**config.mk**
```make
export PLATFORM = ihp-sg13g2
export DESIGN_NAME = mem_fill_ctrl
export DESIGN_NICKNAME = d
export VERILOG_FILES = /design/src/rtl/mem_fill_pkg.sv /design/src/rtl/fill_word_ctr.sv /design/src/rtl/mem_fill_ctrl.sv
export SDC_FILE = /design/constraint.sdc
export NUM_CORES = 1
export LEC_CHECK = 0
export BUFFER_PORTS_ARGS = -buffer_cell sg13g2_buf_1
export CORE_MARGIN = 35
export CORE_UTILIZATION = 54
export CTS_BUF_LIST = sg13g2_buf_4 sg13g2_buf_8
export DETAILED_ROUTE_END_ITERATION = 6
export PLACE_DENSITY = 0.9
export SYNTH_ARGS = -nofsm -noshare
export SYNTH_HDL_FRONTEND = slang
export SYNTH_HIERARCHICAL = 1
export SYNTH_SLANG_ARGS = --single-unit
```
**constraint.sdc**
```tcl
create_clock -name clk -period 2.6 [get_ports clk]
set_clock_uncertainty 0.05 [all_clocks]
set_input_delay 0.65 -clock clk [delete_from_list [all_inputs] [get_ports clk]]
set_output_delay 0.65 -clock clk [all_outputs]
set_load 0.02 [all_outputs]
```
**src/rtl/mem_fill_pkg.sv**
```systemverilog
// Shared constants and types for the cache-block fill controller.
package mem_fill_pkg;

    localparam int unsigned WORDS_PER_BLK = 8;
    localparam int unsigned DEF_MEM_LAT   = 4;
    localparam int unsigned WORD_IDX_W    = 3;

    typedef enum logic [1:0] {
        ST_IDLE = 2'd0,
        ST_FILL = 2'd1,
        ST_META = 2'd2
    } fill_state_e;

endpackage

```
**src/rtl/fill_word_ctr.sv**
```systemverilog
// Loadable word-index counter wrapping modulo WORDS; tc flags the last index of a block
// relative to the loaded start value.
module fill_word_ctr
    import mem_fill_pkg::*;
#(
    parameter int unsigned WORDS = WORDS_PER_BLK
) (
    input  logic                  clk,
    input  logic                  rst,
    input  logic                  load,
    input  logic [WORD_IDX_W-1:0] load_val,
    input  logic                  inc,
    output logic [WORD_IDX_W-1:0] count,
    output logic                  tc
);

    localparam logic [WORD_IDX_W-1:0] TOP = WORD_IDX_W'(WORDS - 1);

    logic [WORD_IDX_W-1:0] last;

    always_ff @(posedge clk) begin
        if (rst) begin
            count <= '0;
            last  <= '0;
        end else if (load) begin
            count <= load_val;
            // The final index of the block is the one just before the start, modulo WORDS.
            last  <= (load_val == '0) ? TOP : load_val - 1'b1;
        end else if (inc) begin
            count <= (count == TOP) ? '0 : count + 1'b1;
        end
    end

    assign tc = (count == last);

endmodule

```
**src/rtl/mem_fill_ctrl.sv**
```systemverilog
// Cache-block fill controller: arbitrates I/D misses (D first), streams WORDS memory reads,
// writes returned data then metadata. Optional macro FILL_CRITICAL_WORD_FIRST_EN starts at the missed word.
module mem_fill_ctrl
    import mem_fill_pkg::*;
#(
    parameter int unsigned MEM_LAT = DEF_MEM_LAT,
    parameter int unsigned WORDS   = WORDS_PER_BLK
) (
    input  logic        clk,
    input  logic        rst,
    input  logic        i_miss,
    input  logic        d_miss,
    input  logic [15:0] i_miss_addr,
    input  logic [15:0] d_miss_addr,
    output logic        mem_en,
    output logic [15:0] mem_addr,
    input  logic        mem_rd_vld,
    input  logic [15:0] mem_rd_data,
    output logic [15:0] fill_addr,
    output logic [15:0] fill_data,
    output logic        i_data_we,
    output logic        i_meta_we,
    output logic        d_data_we,
    output logic        d_meta_we,
    output logic        busy,
    output logic        grant_d
);

    localparam logic [1:0] IDLE = ST_IDLE;
    localparam logic [1:0] FILL = ST_FILL;
    localparam logic [1:0] META = ST_META;

    // Returns are tracked by mem_rd_vld, so the latency value only documents the memory.
    localparam int unsigned MEM_LAT_UNUSED = MEM_LAT;

    logic [1:0]            state;
    logic [11:0]           base;
    logic                  own_d;
    logic                  issue_done;
    logic                  req;
    logic                  grant;
    logic                  in_fill;
    logic                  in_meta;
    logic                  ret_vld;
    logic [15:0]           sel_addr;
    logic [WORD_IDX_W-1:0] start_idx;
    logic [WORD_IDX_W-1:0] issue_idx;
    logic [WORD_IDX_W-1:0] ret_idx;
    logic                  issue_tc;
    logic                  ret_tc;
    logic                  addr_lsb_unused;

    assign req      = d_miss | i_miss;
    assign sel_addr = d_miss ? d_miss_addr : i_miss_addr;
    assign grant    = (state == IDLE) && req;
    assign in_fill  = (state == FILL);
    assign in_meta  = (state == META);
    assign ret_vld  = in_fill && mem_rd_vld;
    assign addr_lsb_unused = ^sel_addr[3:0];

`ifdef FILL_CRITICAL_WORD_FIRST_EN
    assign start_idx = sel_addr[3:1];
`else
    assign start_idx = '0;
`endif

    always_ff @(posedge clk) begin
        if (rst) begin
            state      <= IDLE;
            base       <= '0;
            own_d      <= 1'b0;
            issue_done <= 1'b0;
        end else begin
            case (state)
                IDLE: begin
                    if (req) begin
                        state      <= FILL;
                        base       <= sel_addr[15:4];
                        own_d      <= d_miss;
                        issue_done <= 1'b0;
                    end
                end
                FILL: begin
                    if (mem_en && issue_tc)
                        issue_done <= 1'b1;
                    if (ret_vld && ret_tc)
                        state <= META;
                end
                META:    state <= IDLE;
                default: state <= IDLE;
            endcase
        end
    end

    fill_word_ctr #(.WORDS(WORDS)) u_issue_ctr (
        .clk      (clk),
        .rst      (rst),
        .load     (grant),
        .load_val (start_idx),
        .inc      (mem_en),
        .count    (issue_idx),
        .tc       (issue_tc)
    );

    fill_word_ctr #(.WORDS(WORDS)) u_ret_ctr (
        .clk      (clk),
        .rst      (rst),
        .load     (grant),
        .load_val (start_idx),
        .inc      (ret_vld),
        .count    (ret_idx),
        .tc       (ret_tc)
    );

    assign mem_en    = in_fill && !issue_done;
    assign mem_addr  = mem_en ? {base, issue_idx, 1'b0} : '0;
    assign busy      = in_fill || in_meta;
    assign grant_d   = busy && own_d;

    assign i_data_we = ret_vld && !own_d;
    assign d_data_we = ret_vld && own_d;
    assign i_meta_we = in_meta && !own_d;
    assign d_meta_we = in_meta && own_d;

    assign fill_data = ret_vld ? mem_rd_data : '0;
    assign fill_addr = ret_vld ? {base, ret_idx, 1'b0} :
                       in_meta ? {base, 4'b0000}     : '0;

endmodule

```
# Yosys cells after proc, flatten, opt, wreduce, memory -nomap -nowiden
# Cells that the tools add are included.
[classes] addsub=2 eq_ne=9 n_mux=13 bitwise_logic=1 reduce_logical=19
[ops] cell="$mux W16" n=5
[ops] cell="$logic_and A1 B1 Y1" n=10
[ops] cell="$add A3 B1 Y3 const B" n=2
[ops] cell="$eq A3 B3 Y1" n=2
[ops] cell="$eq A3 B3 Y1 const B" n=2
[ops] cell="$mux W3" n=2
[ops] cell="$mux W2" n=2
[ops] cell="$ne A2 B1 Y1 const B" n=2
[ops] cell="$pmux W2 S2" n=1
[ops] cell="$reduce_and A2 Y1" n=2
[ops] cell="$reduce_and A3 Y1" n=1
[ops] cell="$eq A2 B1 Y1 const B" n=1
[ops] cell="$eq A2 B2 Y1 const B" n=1
[ops] cell="$logic_not A1 Y1" n=2
[ops] cell="$logic_not A2 Y1" n=1
[ops] cell="$mux W1" n=2
[ops] cell="$ne A2 B2 Y1 const B" n=1
[ops] cell="$pmux W1 S2" n=1
[ops] cell="$reduce_bool A2 Y1" n=1
[ops] cell="$reduce_or A2 Y1" n=1
[ops] cell="$logic_or A1 B1 Y1" n=1
[ops] cell="$or A1 B1 Y1" n=1
[totals] ff_bits=23

# Logic depth before layout (Yosys ltp)
# Gate-level depths: netlist of run 1.
[depth] word_depth=5 depth_mapped=7 mapped_depth_nobuf=5

# Cells and area by module
# The synthesis of run 1 kept the hierarchy.
[by_module_without_submodules] module="mem_fill_ctrl" instances=1 cells_per_inst=156 area_each_um2=2384.1
[by_module_without_submodules] module="fill_word_ctr" instances=2 cells_per_inst=35 area_each_um2=582.4

# Least setup slack after synthesis of run 1
# OpenSTA, ideal clock, no wires.
[synth_timing] path_kind="input to output" start="input port mem_rd_vld" end="output port fill_addr[1]" arrival_ps=1109 required_ps=1900 path_slack_ps=791 stages=4 path_cell_list="nand3b_1 -> inv_2 -> buf_8 -> and2_1"
[synth_between] elab_chain_len=2
[synth_lines] element="from (decl)" line="mem_fill_ctrl.sv:17" rtl="input logic mem_rd_vld,"
[synth_lines] element="$logic_and A1 B1 Y1" line="mem_fill_ctrl.sv:58" rtl="assign ret_vld = in_fill && mem_rd_vld;"
[synth_lines] element="via ret_vld" line="mem_fill_ctrl.sv:44" rtl="logic ret_vld;"
[synth_lines] element="$mux W16" line="mem_fill_ctrl.sv:126" rtl="assign fill_addr = ret_vld ? {base, ret_idx, 1'b0} :"
[synth_lines] element="to (decl)" line="mem_fill_ctrl.sv:19" rtl="output logic [15:0] fill_addr,"
# The timed path passes the listed nets, and every way through them passes these cells.

# Worst setup path in the final report of run 1
[layout_timing] start="input port mem_rd_vld" end="output port fill_data[15]"
[layout_between] elab_chain_len=2
[layout_lines] element="$logic_and A1 B1 Y1" line="mem_fill_ctrl.sv:58"
[layout_lines] element="$mux W16" line="mem_fill_ctrl.sv:125" rtl="assign fill_data = ret_vld ? mem_rd_data : '0;"
[layout_lines] element="to (decl)" line="mem_fill_ctrl.sv:20" rtl="output logic [15:0] fill_data,"
# Every way passes these cells.

==> impl_metrics.py, run 1 <==
metrics = {
    "outcome": {
        "outcome": "complete, no violations",
    },
    "global_routing": {
        "number_of_antenna_violations_at_the_first_check_in_global_routing": 0,
        "wire_length_of_the_first_global_routing_pass_microns": 13500,
        "vias_in_the_first_global_route": 1835,
        "grt_start_max_net_pins": 9,
        "global_route.overflow_total": 0,
        "grt_util_all_layers": 0.0557,
    },
    "detailed_routing": {
        "totalWireLength_microns": 9640,
        "drt-initial-drc-count": 79,
        "ant_nets": 0,
        "metal4WireLength_microns": 95,
        "viasPerCell": 4.84,
        "detail_route.drc_violations": 0,
        "drt_pre_antenna_iters": 4,
        "dr_wl_metal3_microns": 4070,
        "vias": 1791,
        "avgRoutedWirePerCell_microns": 26.1,
        "detail_route.wirelength.metal2_microns": 5470,
    },
    "synthesis": {
        "yosys_warnings": 5,
        "ys_types": 31,
        "fraction_of_synthesized_cell_area_taken_by_the_top_area_cell_type": 0.387,
        "post_synth_inst_count": 226,
        "synth_largest_area_cell": "dfrbpq_1",
        "ys_dominant_reg_cell": "dfrbpq_1",
        "syn-cell-area_sq_mm": 0.00355,
        "synth_most_common_cell": "and2_1",
        "avgSynthCellArea_sq_um": 15.7,
        "leading_cell_types_by_total_area_after_synthesis": "dfrbpq_1, and2_1, mux2_1",
        "postSynthRegisterBits": 28,
        "synth.yosys.seq_area_share": 0.387,
        "yosys-top-cells-count": "and2_1, dfrbpq_1, nor3_1",
    },
    "cells_and_area": {
        "postLayoutCellArea_sq_mm": 0.00446,
        "finalNetCount": 425,
        "area_growth_pct": 25.6,
        "finish.utilization": 0.731,
        "post_route_cells_drive_above_1_share": 0.0676,
        "final.fill_count": 308,
        "insertedDiodeCount": 0,
        "finished_layout_cells": 370,
    },
    "power_and_ir_drop": {
        "share_seq_of_total_power": 0.620,
        "power.share.combinational": 0.236,
        "switchingPower_w": 0.000267,
        "ir_drop_uv": 2050,
        "power-per-cell-area_mw_per_mm2": 243,
        "power_switching_share": 0.246,
        "p_clk_frac": 0.144,
        "internal_power_contribution_w": 0.000817,
        "cellLeakagePower_nw": 121,
    },
    "cts": {
        "clock_tree.buffer_depth": 2,
        "clk_root_buffer_cell": "buf_4",
        "worstSkewPairLatency_ns": 0.19,
        "cts_tree": "built",
        "cts_buffers": 5,
        "post_cts_hold_buffer_count": 0,
        "tritoncts_num_sinks": 28,
        "postCtsResizedCells": 0,
        "cts.reportedPaths.clkPinSlew_ns": 0.05,
        "post_cts.repair.setup_buffers": 0,
        "ctsHtreeMaxLevel": 2,
    },
    "placement": {
        "placed_cell_area_sq_mm": 0.00438,
        "routabilityCongestion": 0.613,
        "placedCellCount": 365,
        "post-dp-hpwl_microns": 8450,
        "buffer_ports.inserted": 97,
    },
    "floorplan": {
        "floorplan.core_area_sq_mm": 0.00610,
        "fp.dieArea_sq_mm": 0.0228,
        "placement_rows": 20,
        "start_util": 0.582,
        "die_span_y_microns": 151,
        "die_x_microns": 151,
        "io_pins": 108,
        "tap_cells": 0,
    },
    "critical_path": {
        "critical_path_arrival_ns": 1.53,
        "worstPathMaxFanout": 7,
        "crit_type": "input port to output port",
        "crit_path_end_kind": "output port",
        "setup.worst_path.start_class": "input port",
        "worst_ep_required_time_ns": 1.90,
        "reg2regPathDepth": 6,
    },
    "timing": {
        "timing.final.setup_violations": 0,
        "grt_setup_unrepaired": "no",
        "finalHoldViolCount": 0,
        "slew_headroom": 0.880,
        "fanout_violations": 0,
        "timing_max_transition_violations_final": 0,
        "whs_ns": 0.254,
        "fin_crit_period_ns": 2.23,
        "fin_crit_sh": 0.856,
        "max_slew.worst_pin.slew_ns": 0.300,
        "max_clock_freq_ghz": 0.449,
        "timing.setup.tns_ns": 0,
    },
    "worst_hold_path": {
        "holdCritPathClass": "flop to flop",
        "worstHoldPathCells": 2,
    },
    "job": {
        "drv.max_cap_violation_count": 0,
    },
}
-- state kept, by name, indices dropped and copies added, names as in the netlist --
name	count
base	12
u_ret_ctr/count	3
issue_done	1
u_issue_ctr/last	3
u_issue_ctr/count	3
state	2
own_d	1
u_ret_ctr/last	3
-- power by group through the flow --
stage	registers, W	clock network (W)	logic [W]
after floorplan	0.000672	0	0.000203
after global placement	0.000677	0	0.000247
after detailed placement	0.000680	0	0.000256
after CTS	0.000672	0.000162	0.000257
after global routing	0.000675	0.000176	0.000282
final	0.000672	0.000156	0.000256
-- worst paths after layout --
check | to | start | slack (ns)
max | fill_data[15] | mem_rd_vld | 0.37
min | base[9]$_SDFFE_PP0P_ | base[9]$_SDFFE_PP0P_ | 0.25
max reg2reg | u_issue_ctr/count[1]$_SDFFE_PP0P_ | state[0]$_SDFFE_PP0P_ | 1.26
min reg2reg | base[9]$_SDFFE_PP0P_ | base[9]$_SDFFE_PP0P_ | 0.25
-- stage by stage --
stage / total power, W / setup slack (ns)
3_5_place_dp: 0.000935 / 0.359
4_1_cts: 0.00109 / 0.358
6_report: 0.00108 / 0.375
3_3_place_gp: 0.000924 / 0.425
5_1_grt: 0.00113 / 0.276
2_1_floorplan: 0.000874 / 0.791
-- cell usage in the layout, fill, tap and decap left out, drive strengths merged --
cell type    n
o21ai        9
nand2b       4
nor2        15
xor2        12
tiehi       28
nor3        27
a22oi        1
dfrbpq      28
mux2        12
or2          2
a21oi       25
and2        46
a21o         1
xnor2        4
nand3b       1
inv          6
nand2        9
tielo       18
nand3        2
nor2b        3
buf        117
-- kinds of logic (layout without fill, tap and decap cells) --
logic type,Yosys count,in the layout,share of synthesized area
buffers and inverters,21,123,0.0900
other,4,46,0.00818
XOR/XNOR,16,16,0.0654
multiplexers,12,12,0.0614
AO/OA/AOI/OAI,36,36,0.107
AND/OR/NAND/NOR,109,109,0.281
flip-flops,28,28,0.387
-- worst max-delay path: stages --
cell and delay, ns:
buf_1 0.06, nand3b_1 0.21, inv_2 0.11, buf_1 0.13
buf_1 0.13, and2_1 0.11, buf_1 0.13
-- metal layers --
layer	part of all wire	vias to the layer above	track usage
Metal2	0.57	756	0.148
Metal3	0.42	26	0.0819
Metal5	0	-	0
Metal4	0.0099	0	0
Metal1	-	1009	-
-- final cells by class --
cell class | instances | area, sq um | share of cell area
Sequential cell | 28 | 1370 | 0.308
Timing Repair Buffer | 112 | 815 | 0.183
Multi-Input combinational cell | 173 | 1830 | 0.410
Clock buffer | 5 | 72.6 | 0.0163
Tie cell | 46 | 334 | 0.0749
Inverter | 6 | 34.5 | 0.00774
No activity file was read; power rests on OpenSTA's default activity.
==> run 2: changes to the inputs <==
--- a/config.mk
+++ b/config.mk
@@ -10,7 +10,7 @@
 export CORE_UTILIZATION = 54
 export CTS_BUF_LIST = sg13g2_buf_4 sg13g2_buf_8
 export DETAILED_ROUTE_END_ITERATION = 6
-export PLACE_DENSITY = 0.9
+export PLACE_DENSITY = 0.95
 export SYNTH_ARGS = -nofsm -noshare
 export SYNTH_HDL_FRONTEND = slang
 export SYNTH_HIERARCHICAL = 1
==> run 2 against run 1 <==
Sequential share of layout area is essentially flat. Critical path depth is the same. Global-route usage shrank 0.15 points. Largest cell class unchanged. Critical path type unchanged.
==> impl_metrics.py, run 2 (synthesis gave the netlist of run 1 again) <==
metrics = {
    "critical_path": {
        "crit_path_top_delay_cell": "nand3b_1",
        "worstPathMaxFanout": 8,
        "critPathLaunch": "mem_rd_vld",
        "max_stage_delay_ns": 0.18,
        "setup.worst_path.start_class": "input port",
        "worst_ep_required_time_ns": 1.90,
        "reg2reg_from": "state[0]$_SDFFE_PP0P_",
        "cp_cell_sequence": "buf_1, nand3b_1, inv_2, buf_2, buf_2, and2_1, buf_1",
        "crit_type": "input port to output port",
        "critical_path_arrival_ns": 1.47,
        "crit_path_end_kind": "output port",
    },
    "cells_and_area": {
        "insertedDiodeCount": 0,
        "top_register": "base",
        "post_route_cells_drive_above_1_share": 0.0703,
        "largest_register_ffs": 12,
        "finalNetCount": 425,
        "final.fill_count": 288,
        "finish.utilization": 0.731,
        "area_growth_pct": 25.6,
        "postLayoutCellArea_sq_mm": 0.00446,
        "layout.cells.most_common": "buf_1",
        "mostFrequentLayoutCells": "buf_1, and2_1, dfrbpq_1, tiehi, nor3_1",
    },
    "cts": {
        "clk_root_buffer_cell": "buf_4",
        "post_cts_hold_buffer_count": 0,
        "cts.reportedPaths.clkPinSlew_ns": 0.05,
        "cts_buffers": 5,
        "postCtsResizedCells": 0,
        "worstSkewPairLatency_ns": 0.20,
        "cts_tree": "built",
        "tritoncts_num_sinks": 28,
        "clock_tree.buffer_depth": 2,
        "post_cts.repair.setup_buffers": 0,
        "ctsHtreeMaxLevel": 2,
    },
    "global_routing": {
        "grt_start_max_net_pins": 9,
        "wire_length_of_the_first_global_routing_pass_microns": 13300,
        "grt_util_all_layers": 0.0542,
        "number_of_antenna_violations_at_the_first_check_in_global_routing": 0,
        "global_route.overflow_total": 0,
        "vias_in_the_first_global_route": 1842,
        "metal4_usage": 0,
        "grt-busiest-layer": "Metal2",
        "global_route.usage.metal2": 0.146,
        "grtUsagemetal3": 0.0782,
    },
    "floorplan": {
        "die_x_microns": 151,
        "start_util": 0.582,
        "placement_rows": 20,
        "die_span_y_microns": 151,
        "io_pins": 108,
        "tap_cells": 0,
        "floorplan.core_area_sq_mm": 0.00610,
        "fp.dieArea_sq_mm": 0.0228,
    },
    "detailed_routing": {
        "drt_pre_antenna_iters": 4,
        "detail_route.drc_violations": 0,
        "viasPerCell": 4.91,
        "vias": 1818,
        "totalWireLength_microns": 9560,
        "avgRoutedWirePerCell_microns": 25.8,
        "ant_nets": 0,
        "drt-initial-drc-count": 129,
    },
    "placement": {
        "placed_cell_area_sq_mm": 0.00439,
        "routabilityCongestion": 0.629,
        "buffer_ports.inserted": 97,
        "post-dp-hpwl_microns": 8490,
    },
    "timing": {
        "max_slew.worst_pin.slew_ns": 0.287,
        "finalHoldViolCount": 0,
        "fin_crit_period_ns": 2.17,
        "grt_setup_unrepaired": "no",
        "fanout_violations": 0,
        "fin_crit_sh": 0.834,
        "timing.final.setup_violations": 0,
        "timing.setup.tns_ns": 0,
        "timing_max_transition_violations_final": 0,
        "slew_headroom": 0.885,
        "max_clock_freq_ghz": 0.461,
    },
    "job": {
        "drv.max_cap_violation_count": 0,
    },
    "power_and_ir_drop": {
        "switchingPower_w": 0.000268,
        "power-per-cell-area_mw_per_mm2": 243,
        "power_switching_share": 0.247,
        "power.share.combinational": 0.235,
        "ir_drop_uv": 2040,
        "share_seq_of_total_power": 0.619,
        "internal_power_contribution_w": 0.000817,
        "p_clk_frac": 0.147,
        "cellLeakagePower_nw": 126,
        "p_total_w": 0.00108,
    },
    "worst_hold_path": {
        "timing.hold.worst.start": "base[10]$_SDFFE_PP0P_",
        "holdCritPathClass": "flop to flop",
    },
    "outcome": {
        "outcome": "complete, no violations",
    },
}
-- run 2: worst max-delay path, delay by kind of cell --
kind | cells | cell delay [ns]
buffers and inverters | 5 | 0.54
and+or+nand+nor | 2 | 0.27
-- run 2: worst paths after layout --
kind | slack, ns | to | cells after the start
max | 0.43 | fill_addr[1] | 7
min | 0.26 | base[10]$_SDFFE_PP0P_ | 2
max reg2reg | 1.21 | u_issue_ctr/count[1]$_SDFFE_PP0P_ | 6
min reg2reg | 0.26 | base[10]$_SDFFE_PP0P_ | 2
-- run 2: power by group through the flow --
stage	registers [W]	clock network, W	logic [W]
after detailed placement	0.000680	0	0.000254
after CTS	0.000672	0.000163	0.000256
after floorplan	0.000672	0	0.000203
final	0.000671	0.000159	0.000255
after global routing	0.000675	0.000176	0.000281
after global placement	0.000678	0	0.000244
-- run 2: layout make-up --
class,count,area [sq um],area share
Timing Repair Buffer,112,816,0.183
Tie cell,46,334,0.0749
Clock buffer,5,72.6,0.0163
Sequential cell,28,1370,0.308
Multi-Input combinational cell,173,1830,0.410
Inverter,6,34.5,0.00773
-- run 2: stage by stage --
stage	cells	setup WS (ns)	hold WS (ns)
detailed placement	365	0.422	0.240
global route	370	0.336	0.272
CTS	370	0.421	0.253
global placement	365	0.446	0.239
floorplan	268	0.791	0.224
finish	370	0.431	0.255
-- run 2: routing by layer --
metal	wire length (microns)	up-vias
Metal1	-	1009
Metal2	5510	785
Metal3	3950	24
Metal4	96	0
Metal5	0	-
==> run 3: changes to the inputs <==
--- a/config.mk
+++ b/config.mk
@@ -7,10 +7,10 @@
 export LEC_CHECK = 0
 export BUFFER_PORTS_ARGS = -buffer_cell sg13g2_buf_1
 export CORE_MARGIN = 35
-export CORE_UTILIZATION = 54
+export CORE_UTILIZATION = 45
 export CTS_BUF_LIST = sg13g2_buf_4 sg13g2_buf_8
 export DETAILED_ROUTE_END_ITERATION = 6
-export PLACE_DENSITY = 0.95
+export PLACE_DENSITY = 0.9
 export SYNTH_ARGS = -nofsm -noshare
 export SYNTH_HDL_FRONTEND = slang
 export SYNTH_HIERARCHICAL = 1
==> constraint.sdc (replaced) <==
create_clock -name clk -period 1.77 [get_ports clk]
set_clock_uncertainty 0.05 [all_clocks]
set_input_delay 0.4425 -clock clk [delete_from_list [all_inputs] [get_ports clk]]
set_output_delay 0.4425 -clock clk [all_outputs]
set_load 0.02 [all_outputs]
==> run 3 against run 2 <==
Sequential share of layout area decreased by 0.37 points. Clock power increased by 49%. Power up 48%. Combinational power grew 50%. Sequential power is 47% higher. Worst hold slack lost 0.0031 ns. Register-to-register slack got worse by 0.75 ns. Cell count grew 1.6%. Design area increased by 1.2%. Via count increased by 0.28%. Critical endpoint is now fill_data[11]. Largest power group unchanged. Highest routed layer unchanged.
==> impl_metrics.py, run 3 (synthesis gave the netlist of run 1 again) <==
metrics = {
    "floorplan": {
        "placement_rows": 22,
        "die_x_microns": 159,
        "floorplan.core_area_sq_mm": 0.00734,
        "fp.dieArea_sq_mm": 0.0252,
        "start_util": 0.483,
        "tap_cells": 0,
        "die_span_y_microns": 159,
        "io_pins": 108,
    },
    "timing": {
        "grt_setup_unrepaired": "no",
        "layout_setup_ws_ns": 0.0883,
        "timing_max_transition_violations_final": 0,
        "fin_crit_period_ns": 1.68,
        "fanout_violations": 0,
        "finalHoldViolCount": 0,
        "max_slew.worst_pin.slew_ns": 0.333,
        "fin_crit_sh": 0.950,
        "whs_ns": 0.252,
        "timing.setup.tns_ns": 0,
        "slew_headroom": 0.867,
        "timing.final.setup_violations": 0,
        "max_clock_freq_ghz": 0.595,
    },
    "cts": {
        "clk_root_buffer_cell": "buf_4",
        "tritoncts_num_sinks": 28,
        "cts_buffers": 5,
        "clock_tree.buffer_depth": 2,
        "cts.reportedPaths.clkPinSlew_ns": 0.05,
        "cts_tree": "built",
        "post_cts_hold_buffer_count": 0,
        "ctsHtreeMaxLevel": 2,
        "worstSkewPairLatency_ns": 0.20,
    },
    "critical_path": {
        "critPathLaunch": "mem_rd_vld",
        "crit_type": "input port to output port",
        "crit_path_end_kind": "output port",
        "worstPathMaxFanout": 8,
        "worst_r2r_endpoint": "u_issue_ctr/count[1]$_SDFFE_PP0P_",
        "reg2reg_from": "state[0]$_SDFFE_PP0P_",
        "setup.worst_path.start_class": "input port",
        "r2r_setup_slack_ns": 0.46,
        "reg2regPathDepth": 5,
        "worst_ep_required_time_ns": 1.28,
        "critical_path_arrival_ns": 1.19,
    },
    "power_and_ir_drop": {
        "share_seq_of_total_power": 0.614,
        "power.share.combinational": 0.239,
        "p_clk_frac": 0.147,
        "internal_power_contribution_w": 0.00121,
        "power-per-cell-area_mw_per_mm2": 356,
        "switchingPower_w": 0.000401,
        "ir_drop_uv": 3210,
        "power_switching_share": 0.249,
        "cellLeakagePower_nw": 199,
    },
    "cells_and_area": {
        "postLayoutCellArea_sq_mm": 0.00451,
        "finalNetCount": 431,
        "area_growth_pct": 27.1,
        "final.fill_count": 400,
        "finish.utilization": 0.614,
        "post_route_cells_drive_above_1_share": 0.0771,
        "layout.cells.most_common": "buf_1",
        "top_register": "base",
        "insertedDiodeCount": 0,
        "mostFrequentLayoutCells": "buf_1, and2_1, dfrbpq_1, tiehi, nor3_1",
        "largest_register_ffs": 12,
    },
    "global_routing": {
        "number_of_antenna_violations_at_the_first_check_in_global_routing": 0,
        "grt_start_max_net_pins": 9,
        "wire_length_of_the_first_global_routing_pass_microns": 14200,
        "grt_util_all_layers": 0.0511,
        "vias_in_the_first_global_route": 1851,
        "global_route.overflow_total": 0,
    },
    "detailed_routing": {
        "drt_pre_antenna_iters": 4,
        "vias": 1823,
        "viasPerCell": 4.85,
        "totalWireLength_microns": 9720,
        "avgRoutedWirePerCell_microns": 25.9,
        "ant_nets": 0,
        "detail_route.drc_violations": 0,
        "drt-initial-drc-count": 108,
    },
    "outcome": {
        "outcome": "complete, no violations",
    },
    "worst_hold_path": {
        "min_delay_worst_endpoint": "base[10]$_SDFFE_PP0P_",
        "worstHoldPathCells": 2,
        "holdCritPathClass": "flop to flop",
        "timing.hold.worst.start": "base[10]$_SDFFE_PP0P_",
    },
    "placement": {
        "routabilityCongestion": 0.587,
        "post-dp-hpwl_microns": 8600,
        "pre_cts_slack_ns": 0.0731,
        "placed_cell_area_sq_mm": 0.00444,
        "buffer_ports.inserted": 97,
    },
    "job": {
        "drv.max_cap_violation_count": 0,
    },
}
[run 3: cell count changes in the layout (fill, tap and decap cells not counted), sizes merged]
cell  previous run  this run
buf            117       123
[run 3: critical path: stages]
cell and delay (ns):
buf_1 0.06, nand3b_1 0.19, inv_2 0.11, buf_1 0.14, and2_1 0.11, buf_1 0.13
[run 3: stage by stage]
stage / total power [W] / cells
6_report: 0.00161 / 376
5_1_grt: 0.00168 / 376
4_1_cts: 0.00161 / 376
3_5_place_dp: 0.00138 / 371
3_3_place_gp: 0.00136 / 371
2_1_floorplan: 0.00128 / 268
[run 3: final cells by class]
type,count,area (sq um),share of cell area
clock buffers,5,72.6,0.0161
inverters,6,34.5,0.00764
multi-input cells,173,1830,0.405
flip-flops and latches,28,1370,0.304
tie cells,46,334,0.0740
repair buffers,118,871,0.193
[run 3: worst max path at each step]
stage,slack (ns),to
floorplan,0.34,u_issue_ctr/count[1]$_SDFFE_PP0P_
global placement,0.09,fill_data[11]
detailed placement,0.07,fill_data[11]
CTS,0.07,fill_data[11]
global route,0.01,fill_data[11]
finish,0.09,fill_data[11]
[run 3: power groups by stage]
stage / sequential [W] / combinational [W] / clock (W)
final: 0.000987 / 0.000383 / 0.000237
after global routing: 0.000992 / 0.000422 / 0.000264
after CTS: 0.000987 / 0.000383 / 0.000241
after detailed placement: 0.000999 / 0.000381 / 0
after global placement: 0.000996 / 0.000367 / 0
after floorplan: 0.000987 / 0.000297 / 0
[run 3: what timing repair did]
action | 4_1_cts | 5_1_grt
gates resized for setup | 0 | 2
endpoints found under the setup margin | 0 | 8
hold endpoints to repair | 0 | 0
setup buffers | 0 | 0
[run 3: layer usage]
metal	part of all wire	global-route usage	wire, microns	vias to the layer above
Metal5	0	0	0	-
Metal3	0.40	0.0743	3920	22
Metal1	-	-	-	1022
Metal2	0.58	0.137	5660	779
Metal4	0.014	0	133	0
